===== config.mk =====
export PLATFORM = asap7
export DESIGN_NAME = integral_image_builder
export DESIGN_NICKNAME = d
export VERILOG_FILES = /design/src/rtl/integral_image_builder.sv
export SDC_FILE = /design/constraint.sdc
export NUM_CORES = 2
export LEC_CHECK = 0
export BUFFER_PORTS_ARGS = -buffer_cell BUFx2_ASAP7_75t_R
export CAP_MARGIN = 10
export CORE_MARGIN = 2
export CORE_UTILIZATION = 54
export CORNER = TC
export DETAILED_ROUTE_END_ITERATION = 12
export GPL_TIMING_DRIVEN = 0
export PLACE_DENSITY = 0.72
export RECOVER_POWER = 25
export SYNTH_ARGS = -nofsm -noshare
export SYNTH_HDL_FRONTEND = slang
export SYNTH_SLANG_ARGS = --single-unit

===== constraint.sdc =====
# times in ps, capacitances in fF
create_clock -name clk -period 710 [get_ports clk]
set_input_delay 106.5 -clock clk [delete_from_list [all_inputs] [get_ports clk]]
set_output_delay 106.5 -clock clk [all_outputs]
set_load 1 [all_outputs]

===== src/rtl/integral_image_builder.sv =====
// Integral image builder: turns a raster-order 4-bit pixel stream into
// integral-image values and writes them to the classifier buffer. A one-row
// line buffer holds ii(x, y-1), and a running row sum supplies the current row.
module integral_image_builder #(
  parameter int unsigned II_WIDTH  = 160,
  parameter int unsigned II_HEIGHT = 120,
  parameter int unsigned PIX_W     = 4,
  parameter int unsigned DATA_W    = 21,
  parameter int unsigned ADDR_W    = 15
) (
  input  logic              clk,
  input  logic              rst,
  input  logic              pix_valid,
  input  logic              pix_sof,
  input  logic [PIX_W-1:0]  pix_data,
  input  logic              buffer_lock,
  output logic              wr_en,
  output logic [ADDR_W-1:0] wr_addr,
  output logic [DATA_W-1:0] wr_data,
  output logic              frame_done,
  output logic              frame_abort
);

  localparam int unsigned XW = $clog2(II_WIDTH);
  localparam int unsigned YW = $clog2(II_HEIGHT);

  typedef enum logic [1:0] {StIdle, StAccum, StSkip} state_e;

  state_e            state_q, state_d;
  logic [XW-1:0]     x_q, x_d;
  logic [YW-1:0]     y_q, y_d;
  logic [DATA_W-1:0] row_sum_q, row_sum_d;
  logic [DATA_W-1:0] line_buf_q [II_WIDTH];

  logic              wr_en_q;
  logic [ADDR_W-1:0] wr_addr_q;
  logic [DATA_W-1:0] wr_data_q;
  logic              last_q, last_d;
  logic              done_q;
  logic              abort_q, abort_d;

  logic              restart;
  logic              accept;
  logic [XW-1:0]     cur_x;
  logic [YW-1:0]     cur_y;
  logic [DATA_W-1:0] row_sum_new;
  logic [DATA_W-1:0] prev_row;
  logic [DATA_W-1:0] ii;
  logic [ADDR_W-1:0] addr;

  // Next-state: sof handling, pixel acceptance, counters and integral arithmetic
  always_comb begin
    state_d     = state_q;
    x_d         = x_q;
    y_d         = y_q;
    row_sum_d   = row_sum_q;
    abort_d     = 1'b0;
    last_d      = 1'b0;
    restart     = 1'b0;
    accept      = 1'b0;
    cur_x       = x_q;
    cur_y       = y_q;

    unique case (state_q)
      StIdle, StSkip: restart = pix_valid & pix_sof;
      StAccum: begin
        restart = pix_valid & pix_sof;
        // A sof anywhere past (0,0) abandons the frame in progress
        abort_d = restart && ((x_q != '0) || (y_q != '0));
        accept  = pix_valid & ~pix_sof;
      end
      default: state_d = StIdle;
    endcase

    // buffer_lock is only looked at here, so mid-frame changes are ignored
    if (restart) begin
      cur_x = '0;
      cur_y = '0;
      x_d   = '0;
      y_d   = '0;
      if (buffer_lock) begin
        state_d = StSkip;
      end else begin
        state_d = StAccum;
        accept  = 1'b1;
      end
    end

    row_sum_new = (cur_x == '0) ? DATA_W'(pix_data) : row_sum_q + DATA_W'(pix_data);
    // Row 0 never reads the line buffer, so it need not be cleared on reset
    prev_row    = (cur_y == '0) ? '0 : line_buf_q[cur_x];
    ii          = row_sum_new + prev_row;
    addr        = ADDR_W'(cur_y) * ADDR_W'(II_WIDTH) + ADDR_W'(cur_x);

    if (accept) begin
      row_sum_d = row_sum_new;
      if (cur_x == XW'(II_WIDTH - 1)) begin
        x_d = '0;
        if (cur_y == YW'(II_HEIGHT - 1)) begin
          y_d     = '0;
          state_d = StIdle;
          last_d  = 1'b1;
        end else begin
          y_d = cur_y + YW'(1);
        end
      end else begin
        x_d = cur_x + XW'(1);
        y_d = cur_y;
      end
    end
  end

  // State, counters and registered outputs; frame_done trails the last write
  always_ff @(posedge clk) begin
    if (rst) begin
      state_q   <= StIdle;
      x_q       <= '0;
      y_q       <= '0;
      row_sum_q <= '0;
      wr_en_q   <= 1'b0;
      wr_addr_q <= '0;
      wr_data_q <= '0;
      last_q    <= 1'b0;
      done_q    <= 1'b0;
      abort_q   <= 1'b0;
    end else begin
      state_q   <= state_d;
      x_q       <= x_d;
      y_q       <= y_d;
      row_sum_q <= row_sum_d;
      wr_en_q   <= accept;
      if (accept) begin
        wr_addr_q <= addr;
        wr_data_q <= ii;
      end
      last_q    <= last_d;
      done_q    <= last_q;
      abort_q   <= abort_d;
    end
  end

  // Line buffer: column x holds ii of the previous row until overwritten
  always_ff @(posedge clk) begin
    if (!rst && accept) begin
      line_buf_q[cur_x] <= ii;
    end
  end

  assign wr_en       = wr_en_q;
  assign wr_addr     = wr_addr_q;
  assign wr_data     = wr_data_q;
  assign frame_done  = done_q;
  assign frame_abort = abort_q;

endmodule


Yosys cells after proc, flatten, opt, wreduce, memory -nomap -nowiden --
Memories as Yosys holds them, arrays and structs flattened. Cells that the tools add are included.
Storage, ports and cells: register bits 78, latch bits 0, RAM bits 3360, memory bits (read-only) 0, bits of input ports 9, output and inout bits 39, word-level logic and storage cells 61, memories 1
Cells by class: add/sub/neg operators 5, multiply operators 1, divide/modulo/power cells 0, order comparisons 0, eq/ne operators 4, shifts and indexed selects 0, multiplexer cells 22, bitwise logic cells 6, reduce and logical (&&, ||, !) cells 12
Memory list:
- line_buf_q | depth 160, width 21, rd ports 1, clocked after memory_dff 0, write ports 1, line 33 | logic [DATA_W-1:0] line_buf_q [II_WIDTH];
Operators with widths (count):
- $mux 21 | 2
- $mux 7 | 4
- $mux 8 | 3
- $add 21x21->21 | 1
- $add 21x4->21 | 1
- $add 15x8->15 | 1
- $mux 2 | 6
- $mul 7x3->10 const B | 1
- $add 8x1->8 const B | 1
- $eq 8x8->1 const B | 1
- $logic_not 8->1 | 1
- $reduce_bool 8->1 | 1
- $add 7x1->7 const B | 1
- $eq 7x7->1 const B | 1
- $logic_not 7->1 | 1
- $mux 1 | 7
- $reduce_bool 7->1 | 1
- $reduce_or 3->1 | 2
- $not 1->1 | 4
- $and 1x1->1 | 2
- $eq 2x1->1 const B | 1
- $eq 2x2->1 const B | 1
- $logic_and 1x1->1 | 2
- $logic_not 2->1 | 1
- other kinds (3) | 3

Logic depth before layout (Yosys ltp) --
depth after elaboration 8, gate-level depth with buffers 26, depth with buffers taken out 19

Worst setup path before layout --
Ideal clock, no wire load.
path type input-to-reg, from input port pix_valid, to memory line_buf_q[85][14], setup time 18.1 ps, data arrival time 778.6 ps, required time 691.9 ps, path slack -86.6 ps, cell stages on the path 24, buffers on the path 5, cells stage by stage OA211x2 BUFx6f NOR2x2 BUFx12f BUFx12f AOI211x1 OA21x2 OR4x1 OA211x2 AO221x1 OA21x2 FAx1 INVx1 AND2x2 AO22x1 OA31x2 AO31x2 AND5x1 OR3x2 OR3x1 XOR2x2 BUFx12f BUFx6f OA21x2
On the way: longest elaborated chain between the ends 7, elaborated cells between the ends (all ways) 17, classes of those cells add/sub: 1; mux: 10; bitwise: 2; reduce/logical: 3; memory: 1
Ends and longest elaborated chain:
- from (decl) | line 13 | input logic pix_valid,
- parallel branches: the longest is 7 deep, another holds $mem_v2 160x21
- to (decl) | line 33
Parallel ways; which one is timed is not known.

Worst setup path in the final report --
from register state_q[0], to memory line_buf_q[111][7]
On the way: longest elaborated chain between the ends 7, elaborated cells between the ends (all ways) 19, classes of those cells add/sub: 1; eq/ne: 2; mux: 10; reduce/logical: 5; memory: 1
Ends and longest elaborated chain:
- from (decl) | line 29 | state_e state_q, state_d;
- from (signal assigned) | line 116 | state_q <= StIdle;
- from (signal assigned) | line 127 | state_q <= state_d;
- $eq 2x1->1, or another cell as far along | line 64 | unique case (state_q)
- $reduce_or 3->1 (no line) / $mux 1 (equally long branches)
- $mux 1 (on tied branches)
- $mux 8, or another cell as far along
- $mem_v2 160x21, or another cell as far along
- $mux 21, or another cell as far along | line 91 | prev_row = (cur_y == '0) ? '0 : line_buf_q[cur_x];
- $add 21x21->21 / $mux 1 (equally long branches) | line 92, 145
Parallel ways exist; a longest one is shown, timed or not.

==> qor.txt <==
STA
---------------------------------------------------------------------------------------
Number of failing hold endpoints at the final stage                                   0
Max Clock Freq                                                                0.929 GHz
Setup Total Neg Slack                                                        -926571 ps
Max-Slew Margin vs Limit                                                         -3.43%
Setup violation total in the final timing report                                   3394
Min Hold Slack                                                                  26.2 ps
Final worst path period share                                                      152%
Minimum period implied by the final worst setup slack                           1076 ps
Max Clock Skew                                                                  29.1 ps
Setup repair after global routing missed its margin                                true
Setup WS post-layout                                                            -366 ps
Worst-margin pin slew                                                            331 ps
Final slew viol count                                                                10

SYNTHESIS
---------------------------------------------------------------------------------------
Count of synthesis-stage warnings from yosys                                          1
Most common library cells after synthesis                                  OA21x2_ASAP7_75t_R (3630), DFFHQNx1_ASAP7_75t_R (3438), NAND2x1_ASAP7_75t_R (3343)
Yosys cell types                                                                     49
Most used standard cell by instance count after synthesis                  OA21x2_ASAP7_75t_R
Primary flip-flop cell chosen by synthesis mapping                         DFFHQNx1_ASAP7_75t_R
Cells after Synth                                                                 17300
Area share of the largest cell type after synthesis                               42.6%
Mean cell area of the mapped netlist                                          0.136 µm²
Cells taking the most area after synthesis                                 DFFHQNx1_ASAP7_75t_R (43%), OA21x2_ASAP7_75t_R (16%), NAND2x1_ASAP7_75t_R (12%), AO221x1_ASAP7_75t_R (5.9%), BUFx2_ASAP7_75t_R (5.3%)
Synth async-reset ratio                                                              0%
Proportion of synthesized chip area in sequential cells                           42.6%
Mapped Nets                                                                       17300
Synth Register Bits                                                                3438
Cell area after synthesis                                                      2350 µm²
Dominant cell type by area after synthesis                                 DFFHQNx1_ASAP7_75t_R

DIE
---------------------------------------------------------------------------------------
Ports placed on the boundary                                                         48
Initial core utilization                                                          54.4%
Area of the core region                                                        4330 µm²
Placement row count                                                                 243
Overall die area                                                               4900 µm²
Height of the chip                                                              70.0 µm
Die width                                                                       70.0 µm

OUTCOME
---------------------------------------------------------------------------------------
Run status                                                                 finished, violations left
Violated checks                                                            max-slew violations, negative setup slack

HOLD PATH
---------------------------------------------------------------------------------------
Hold-critical path endpoint                                                state_q[0]$_SDFF_PP0_
Hold Startpoint                                                             buffer_lock
Count of cells along the worst hold path                                              4
Class of the tightest hold or removal check                                   in -> reg

SETUP PATH
---------------------------------------------------------------------------------------
RR Startpoint                                                              state_q[0]$_SDFF_PP0_
Number of stages on the worst setup path                                             18
WP data required                                                                 838 ps
Kind of end point of the critical path                                             flop
Start-to-end type of the worst setup path                                    reg -> reg
Endpoint of the lowest-slack register-to-register path                     line_buf_q[111][7]$_DFFE_PP_
CP cell instances                                                          BUFx3 -> OAI21x1 -> BUFx2 -> BUFx2 -> BUFx2 -> AO32x1 -> OA31x2 -> AOI221x1 -> OA211x2 -> OAI21x1 -> AND4x1 -> OA21x2 -> OA211x2 -> NOR2x1 -> XNOR2x2 -> BUFx2 -> BUFx2 -> OA21x2
CP Max Fanout                                                                        10
Maximum single-stage delay on the critical path                                   93 ps
Data arrival time of the critical path                                          1204 ps
Most repeated library cell on the critical path                            BUFx2_ASAP7_75t_R
Length in cells of the worst reg-to-reg path                                         18
Slowest stage cell, crit path                                              BUFx2_ASAP7_75t_R
Number of buffers and inverters on the critical path                                  6
R2R Setup Slk                                                                   -366 ps
Worst path top cell family by delay                                        buffers and inverters
Startpoint kind of the worst setup timing path                                     flop

DETAILED ROUTING
---------------------------------------------------------------------------------------
Wire length on M4                                                               39.0 mm
Via/cell ratio                                                                     12.7
Routed length on M2                                                             30.0 mm
Remaining design rule violation count                                                 0
Number of violations reported at the end of detailed-routing iteration 0           9103
DRT Wirelength                                                                   156 mm
Number of iterations in the first detailed-routing pass                               6
Remaining antenna violation count after routing                                       0
Detail Route M3 WL                                                              52.2 mm
Wire length per cell after detailed routing                                     8.43 µm
Vias post-DR                                                                     235000

PLACED DESIGN
---------------------------------------------------------------------------------------
DPL Wire Length                                                                  105 mm
Number of cells in the design after placement                                     18100
Placed cell area                                                               2390 µm²
Routability congestion estimate                                                   0.921
Worst setup slack before clock tree synthesis                                   -586 ps
Port bufs                                                                            46

POWER
---------------------------------------------------------------------------------------
Sequential share of power                                                         47.4%
Switching power total                                                           3.07 mW
Share of power burned in combinational logic                                       7.8%
Cell Int Power                                                                  9.18 mW
Leakage power total                                                             2940 nW
Clock network fraction of total power                                             44.8%
Max VDD drop                                                                    3.08 mV
Power density cells                                                         4830 nW/µm²
Total Power                                                                     12.2 mW
Sw Ratio                                                                          25.1%

GLOBAL ROUTE
---------------------------------------------------------------------------------------
Global router's overall resource usage                                            36.1%
Aggregate global routing overflow                                                     0
Vias in the first global route                                                   163000
Pin count of the biggest net entering global routing                                 27
Wire length of the first global-routing pass                                     183 mm

CELLS AND AREA
---------------------------------------------------------------------------------------
Net count of the finished layout                                                  17700
Antenna cells                                                                         0
Count of placed standard cells in the final layout, fillers left out              18500
Share of the core filled with cells                                               58.7%
Fillers                                                                           22000
Post-Layout Inst Area                                                          2540 µm²
Fraction of final layout cells with drive strength greater than 1                 40.0%
Area growth from synthesis to layout                                              7.87%

CLOCK TREE
---------------------------------------------------------------------------------------
Clock sink total                                                                   3438
Inserted Clock Buffers                                                              187
Clock Tree Root                                                            BUFx16f_ASAP7_75t_R
Clock tree from TritonCTS                                                          done
Clock latency reported for the late side of the worst-skew pair                  156 ps
Clock H-tree levels                                                                   4
Clock-pin slew on the worst setup and hold paths                                  15 ps
Number of buffers on the longest clock path                                           4

RUN
---------------------------------------------------------------------------------------
Max cap viols                                                                         0

==> cell usage in the layout (no fill, tap or decap), drive strengths merged, types with 9 or more instances in the layout <==
master	instances
AND2	619
AND3	94
AND4	88
AND5	10
AO21	1011
AO22	37
AO221	958
AO222	23
AO31	12
AO32	177
AOI21	206
AOI211	147
AOI22	64
AOI221	30
BUF	2353
DFFHQN	3438
INV	473
MAJ	18
NAND2	3343
NOR2	74
NOR3	14
OA21	3630
OA211	123
OA22	16
OA222	17
OA31	36
OA33	9
OAI21	156
OAI22	18
OR2	102
OR3	332
OR4	70
OR5	12
XNOR2	39
XOR2	26
==> worst min-delay path, stage by stage <==
cell and delay, ps:
BUFx2_ASAP7_75t_R 14, BUFx2_ASAP7_75t_R 22, AO221x1_ASAP7_75t_R 28, INVx1_ASAP7_75t_R 7
==> power by group through the flow <==
stage	Clock, mW	Sequential (mW)	Combinational [mW]
2_1_floorplan	0	6.00	0.391
5_1_grt	5.45	5.80	0.859
6_report	5.49	5.80	0.955
3_3_place_gp	0	6.01	0.790
3_5_place_dp	0	6.01	0.792
4_1_cts	5.29	5.82	0.815
==> worst max path at each step <==
stage / start / endpoint / slack, ps
CTS: state_q[0]$_SDFF_PP0_ / line_buf_q[65][18]$_DFFE_PP_ / -303
floorplan: pix_valid / line_buf_q[46][14]$_DFFE_PP_ / -83
detailed placement: pix_valid / line_buf_q[55][15]$_DFFE_PP_ / -586
global placement: pix_valid / line_buf_q[55][15]$_DFFE_PP_ / -587
finish: state_q[0]$_SDFF_PP0_ / line_buf_q[111][7]$_DFFE_PP_ / -366
global route: state_q[1]$_SDFF_PP0_ / line_buf_q[65][18]$_DFFE_PP_ / -308
==> per-layer routing <==
layer | share of wire [%] | track usage, % | up-vias
M4 | 25 | 38.4 | 14300
M7 | 1.7 | 4.03 | -
M2 | 19 | 53.0 | 117000
M5 | 15 | 31.1 | 4854
M3 | 33 | 52.1 | 37200
M6 | 6.0 | 12.6 | 866
M1 | - | - | 60900
==> sequential cells by signal (all words and copies together), names as in the netlist <==
register,cells
line_buf_q,3360
row_sum_q,21
wr_data,21
wr_addr,15
x_q,8
y_q,7
state_q,2
frame_abort,1
frame_done,1
last_q,1
wr_en,1
==> cell type report <==
type | instances | area, µm² | share of cell area, %
plain buffers | 1891 | 187 | 7.38
multi-input cells | 11500 | 1190 | 46.7
repair buffers | 168 | 15.9 | 0.627
well taps | 731 | 21.3 | 0.840
flip-flops and latches | 3438 | 1000 | 39.5
clock inverters | 43 | 5.67 | 0.224
clock buffers | 294 | 100 | 3.96
inverters | 436 | 19.1 | 0.752
==> timing repair <==
item	in CTS	in global routing
cloned	5	5
pin swaps	27	16
setup buffers	53	56
gates resized for setup	825	516
hold buffers	3	0
hold endpoints to repair	3	0
endpoints found under the setup margin	3402	3387
==> cells by family after synthesis <==
family	share of synthesized area, %
AOI/OAI and AO/OA	31.8
xor gates and xnor gates	0.444
adders and majority gates	0.152
buffers and inverters	7.06
DFF	42.6
and+or+nand+nor	17.9
(Power assumes the default switching activity.)
